<file path="src/rtl/boot_loader.sv">
// Boot loader: receives a byte-stream program image, writes it as big-endian words into memory, then releases the CPU.
// Define BOOT_LOADER_CHECKSUM_EN to require a 4-byte XOR trailer after the data words.
module boot_loader #(
    parameter int ADDR_W    = 8,
    parameter int BASE_ADDR = 0,
    parameter int MAX_WORDS = 256
) (
    input  logic              clk,
    input  logic              reset,
    input  logic [7:0]        rx_data,
    input  logic              rx_valid,
    output logic              rx_ready,
    output logic              mem_we,
    output logic [ADDR_W-1:0] mem_addr,
    output logic [31:0]       mem_wdata,
    output logic              cpu_run,
    output logic              busy,
    output logic              err
);
    localparam int IDX_W = $clog2(MAX_WORDS + 1);

    typedef enum logic [2:0] {
        S_HDR,
        S_LOAD,
`ifdef BOOT_LOADER_CHECKSUM_EN
        S_CSUM,
`endif
        S_DONE,
        S_ERR
    } state_t;

`ifdef BOOT_LOADER_CHECKSUM_EN
    localparam state_t S_FIN = S_CSUM;
`else
    localparam state_t S_FIN = S_DONE;
`endif

    state_t             state, state_nxt;
    logic [1:0]         bcnt;
    logic [23:0]        shreg;
    logic [31:0]        count;
    logic [IDX_W-1:0]   index;
    logic [31:0]        word;
    logic               accept, word_done, last_word, loading;
`ifdef BOOT_LOADER_CHECKSUM_EN
    logic [31:0]        csum;
`endif

    // the incoming byte completes the word combinationally so it can be
    // acted on in the same cycle it is accepted
    assign word      = {shreg, rx_data};
    assign accept    = rx_valid && rx_ready;
    assign word_done = accept && (bcnt == 2'd3);
    assign last_word = (32'(index) + 32'd1) == count;

    always_comb begin
        loading = 1'b0;
        case (state)
            S_HDR, S_LOAD: loading = 1'b1;
`ifdef BOOT_LOADER_CHECKSUM_EN
            S_CSUM:        loading = 1'b1;
`endif
            default:       loading = 1'b0;
        endcase
    end

    // reset gating keeps rx_ready/busy low while reset is held
    assign rx_ready = reset && loading;
    assign busy     = reset && loading;
    assign err      = (state == S_ERR);
    assign cpu_run  = (state == S_DONE) && !mem_we;

    always_ff @(posedge clk or negedge reset) begin
        if (!reset) state <= S_HDR;
        else        state <= state_nxt;
    end

    always_comb begin
        state_nxt = state;
        case (state)
            S_HDR: begin
                if (word_done) begin
                    if (word == 32'd0)                   state_nxt = S_FIN;
                    else if (word > 32'(MAX_WORDS))      state_nxt = S_ERR;
                    else                                 state_nxt = S_LOAD;
                end
            end
            S_LOAD: begin
                if (word_done && last_word) state_nxt = S_FIN;
            end
`ifdef BOOT_LOADER_CHECKSUM_EN
            S_CSUM: begin
                if (word_done) state_nxt = (word == csum) ? S_DONE : S_ERR;
            end
`endif
            default: state_nxt = state;
        endcase
    end

    always_ff @(posedge clk or negedge reset) begin
        if (!reset) begin
            bcnt      <= 2'd0;
            shreg     <= 24'd0;
            count     <= 32'd0;
            index     <= '0;
            mem_we    <= 1'b0;
            mem_addr  <= '0;
            mem_wdata <= 32'd0;
`ifdef BOOT_LOADER_CHECKSUM_EN
            csum      <= 32'd0;
`endif
        end else begin
            mem_we <= 1'b0;
            if (accept) begin
                shreg <= word[23:0];
                bcnt  <= bcnt + 2'd1;
            end
            if (word_done) begin
                case (state)
                    S_HDR: begin
                        count <= word;
                        index <= '0;
                    end
                    S_LOAD: begin
                        mem_we    <= 1'b1;
                        mem_addr  <= ADDR_W'(BASE_ADDR) + ADDR_W'(index);
                        mem_wdata <= word;
                        index     <= index + IDX_W'(1);
`ifdef BOOT_LOADER_CHECKSUM_EN
                        csum      <= csum ^ word;
`endif
                    end
                    default: ;
                endcase
            end
        end
    end
endmodule

</file>
<file path="config.mk">
export PLATFORM = asap7
export DESIGN_NAME = boot_loader
export DESIGN_NICKNAME = d
export VERILOG_FILES = /design/src/rtl/boot_loader.sv
export SDC_FILE = /design/constraint.sdc
export NUM_CORES = 1
export LEC_CHECK = 0
export BUFFER_PORTS_ARGS = -buffer_cell BUFx2_ASAP7_75t_R
export CAP_MARGIN = 5
export CORE_ASPECT_RATIO = 1.5
export CORE_UTILIZATION = 30
export CORNER = BC
export DETAILED_ROUTE_END_ITERATION = 8
export GPL_TIMING_DRIVEN = 1
export PLACE_DENSITY = 0.5
export SETUP_SLACK_MARGIN = 20.0
export SLEW_MARGIN = 5
export SYNTH_ARGS = -nofsm -noshare
export SYNTH_HDL_FRONTEND = slang
export SYNTH_SLANG_ARGS = --single-unit
</file>
<file path="constraint.sdc">
# times in ps, capacitances in fF
create_clock -name clk -period 350 [get_ports clk]
set_input_delay 17.5 -clock clk [delete_from_list [all_inputs] [get_ports clk]]
set_output_delay 17.5 -clock clk [all_outputs]
set_load 0.5 [all_outputs]
</file>
==> impl_metrics.yaml <==
power:
  p_leak_nw: 45.2
  power.switching_mw: 0.455
  power_density_nw_per_um2: 15000
  peakVddDrop_uv: 3320
  swShare_pct: 33.0
  p_clk_share_pct: 18.7
  p_comb_share_pct: 32.0
  p_int_mw: 0.922
  power_frac_seq_pct: 49.3
cts:
  cts_hold_repair.buffers: 20
  cts_resized: 0
  clk_latency_ps: 53
  cts_setup_buffers: 0
  cts-buffers-inserted: 9
  cts_root_buf: "BUFx4"
  cts.path.max_buffers: 2
  cts_max_level: 3
  clk_pin_slew_ps: 22
  cts_tree: "built"
  clock-sinks: 110
floorplan:
  row_count: 72
  die_width_um: 15.0
  start_util_pct: 30.3
  die_area_sq_um: 325
  fp.dieH_um: 21.6
  ios: 56
  design.core.area_sq_um: 253
routing:
  drc_errors: 0
  drt-m2-wl_um: 616
  num_vias: 5071
  drt_pass1_iterations: 4
  wl_m4_um: 97
  drtAntennaViolNets: 0
  initialDrtViolationCount: 71
  drt-total-wl_um: 1760
  vias_per_cell: 6.25
  wl_m3_um: 1010
  wl_per_cell_um: 2.17
placement:
  gp_congestion: 0.522
  placed_area_sq_um: 88.0
  portBuffers: 55
  dp_hpwl_um: 1250
layout:
  diodes: 0
  area_growth_pct: 19.9
  final_nets: 674
  layout_common_cells: "DFFASRHQNx1, TIEHIx1, BUFx2"
  drive_gt1_share_pct: 27.0
  n_fill_cell: 1231
  fin_area_sq_um: 91.9
setup_path:
  r2r_start: "state[1]$_DFFE_PN0P_"
  reg2reg_depth: 7
  crit_family: "simple AND/OR/NAND/NOR gates"
  max_stage_delay_ps: 62
  cpMaxStageDelayCell: "DFFASRHQNx1"
  crit_type: "flop to flop"
  crit_chain: "NAND3x2, NOR3x2, NAND2x2, INVx2, BUFx6f, NAND2x1, OA21x2"
  ff2ff_setup_slack_ps: 33
  required_ps: 388
  critical_path.max_fanout: 25
  rr_endpoint: "mem_wdata[27]$_DFFE_PN0P_"
  path_depth: 7
  crit_buf_inv: 2
  arrival_ps: 355
  end_kind: "flop"
  cp-start-kind: "flop"
timing:
  fmaxAchievable_mhz: 3160
  setup_violations: 0
  min_period_ps: 317
  clock_skew_ps: 4.46
  slew_headroom_pct: 38.3
  slew_viol_final: 0
  tightest_slew_ps: 197
  grt_setup_unrepaired: "no"
  tns_ps: 0
  min_period_over_period_pct: 90.5
  finalHoldViolCount: 0
synth:
  synth_cell_type_count: 35
  yosys.area.top_type: "DFFASRHQNx1"
  avgSynthCellArea_sq_um: 0.158
  synthCells: 485
  synth_seq_cells: 110
  synth_warnings: 1
  synth_area_sq_um: 76.6
  synth_area_leaders: "DFFASRHQNx1, AOI21x1, OA21x2"
  ys_seq_area_share_pct: 54.4
  synth_top_area_share_pct: 54.4
global_routing:
  grt_busiest_layer: "M3"
  first_global_vias: 4861
  use_m4_pct: 1.76
  grt_max_degree: 113
  grt_pass1_wl_um: 2700
  grt_use_total_pct: 6.74
  overflow: 0
  grtUsagem3_pct: 15.9
  grtUsagem2_pct: 13.2
job:
  drv_cap: 0
worst_hold_path:
  min_from: "rx_data[1]"
  min_path_type: "input port to flop"
  hold_end: "mem_wdata[1]$_DFFE_PN0P_"
  min_path_cells: 4
run_status:
  status: "finished clean"
[state kept, by name, indices dropped and copies added (netlist names)]
signal / flops
bcnt: 2
count: 32
index: 9
mem_addr: 8
mem_wdata: 32
mem_we: 1
shreg: 24
state: 2
[cell families (layout without fill, tap and decap cells)]
group                     count (synthesis)  after routing  synth area share [%]
buffers and inverters                    82            155                  6.15
AOI/OAI and AO/OA                       131            131                  18.1
and+or+nand+nor                         148            148                  18.5
DFF                                     110            110                  54.4
other                                     1            110                0.0571
xor gates and xnor gates                 13             13                  2.78
[synth_stat cells]
cell type	count
DFFASRHQNx1	110
INVx1	52
AOI21x1	41
AND3x1	39
OA21x2	39
AO21x1	36
NAND2x1	32
BUFx2	23
AND2x2	18
NOR2x1	18
AND4x1	12
AND5x1	10
XNOR2x2	8
OAI21x1	7
OR3x1	5
OR4x1	4
BUFx3	3
BUFx6f	3
XNOR2x1	3
AO32x1	2
NOR3x1	2
OA211x2	2
OAI22x1	2
OR5x1	2
XOR2x2	2
AO31x2	1
INVx2	1
NAND2x2	1
NAND3x2	1
NOR3x2	1
OA22x2	1
OR2x2	1
OR2x4	1
OR3x2	1
TIEHIx1	1
[metal layers]
layer	part of all wire, %	vias up
M1	-	1871
M2	35	2953
M3	57	207
M4	5.5	38
M5	2.0	2
M6	0.057	0
M7	0	-
[cell type report]
cell class	instances	area [sq um]	share of cell area (%)
clock buffer	12	1.30	1.41
clock inverter	3	0.525	0.571
inverter	53	2.33	2.54
multi-input combinational	292	30.2	32.9
sequential	110	41.7	45.4
tap	144	4.20	4.57
tie	110	4.81	5.24
timing repair buffer	87	6.82	7.43
[metrics by stage]
step,hold WS [ps],cells,power (mW),worst slack (ps),utilization [%]
floorplan,0.597,594,0.993,124,-
global placement,37.4,772,1.13,49.1,34.8
detailed placement,37.6,772,1.13,43.1,34.8
CTS,0.690,807,1.39,42.0,36.1
global route,0.833,811,1.43,24.5,36.3
finish,3.18,811,1.38,33.4,36.3
[how the worst max path moves through the flow]
stage,startpoint,end,slack (ps)
after global routing,state[1]$_DFFE_PN0P_,mem_addr[6]$_DFFE_PN0P_,24
after CTS,state[1]$_DFFE_PN0P_,mem_addr[6]$_DFFE_PN0P_,42
final,state[1]$_DFFE_PN0P_,mem_wdata[27]$_DFFE_PN0P_,33
after detailed placement,state[1]$_DFFE_PN0P_,mem_addr[6]$_DFFE_PN0P_,43
after global placement,state[1]$_DFFE_PN0P_,mem_addr[5]$_DFFE_PN0P_,49
after floorplan,state[1]$_DFFE_PN0P_,state[1]$_DFFE_PN0P_,124
[power by group through the flow]
stage / clock [mW] / combinational, mW / sequential (mW)
finish: 0.257 / 0.441 / 0.680
global route: 0.274 / 0.469 / 0.687
CTS: 0.262 / 0.445 / 0.681
detailed placement: 0 / 0.438 / 0.696
global placement: 0 / 0.435 / 0.696
floorplan: 0 / 0.324 / 0.668
[tightest hold or removal path, cell delays in order]
cell    delay (ps)
BUFx2           11
BUFx2           15
AND3x1          12
AO21x1          12
(Power assumes the default switching activity.)
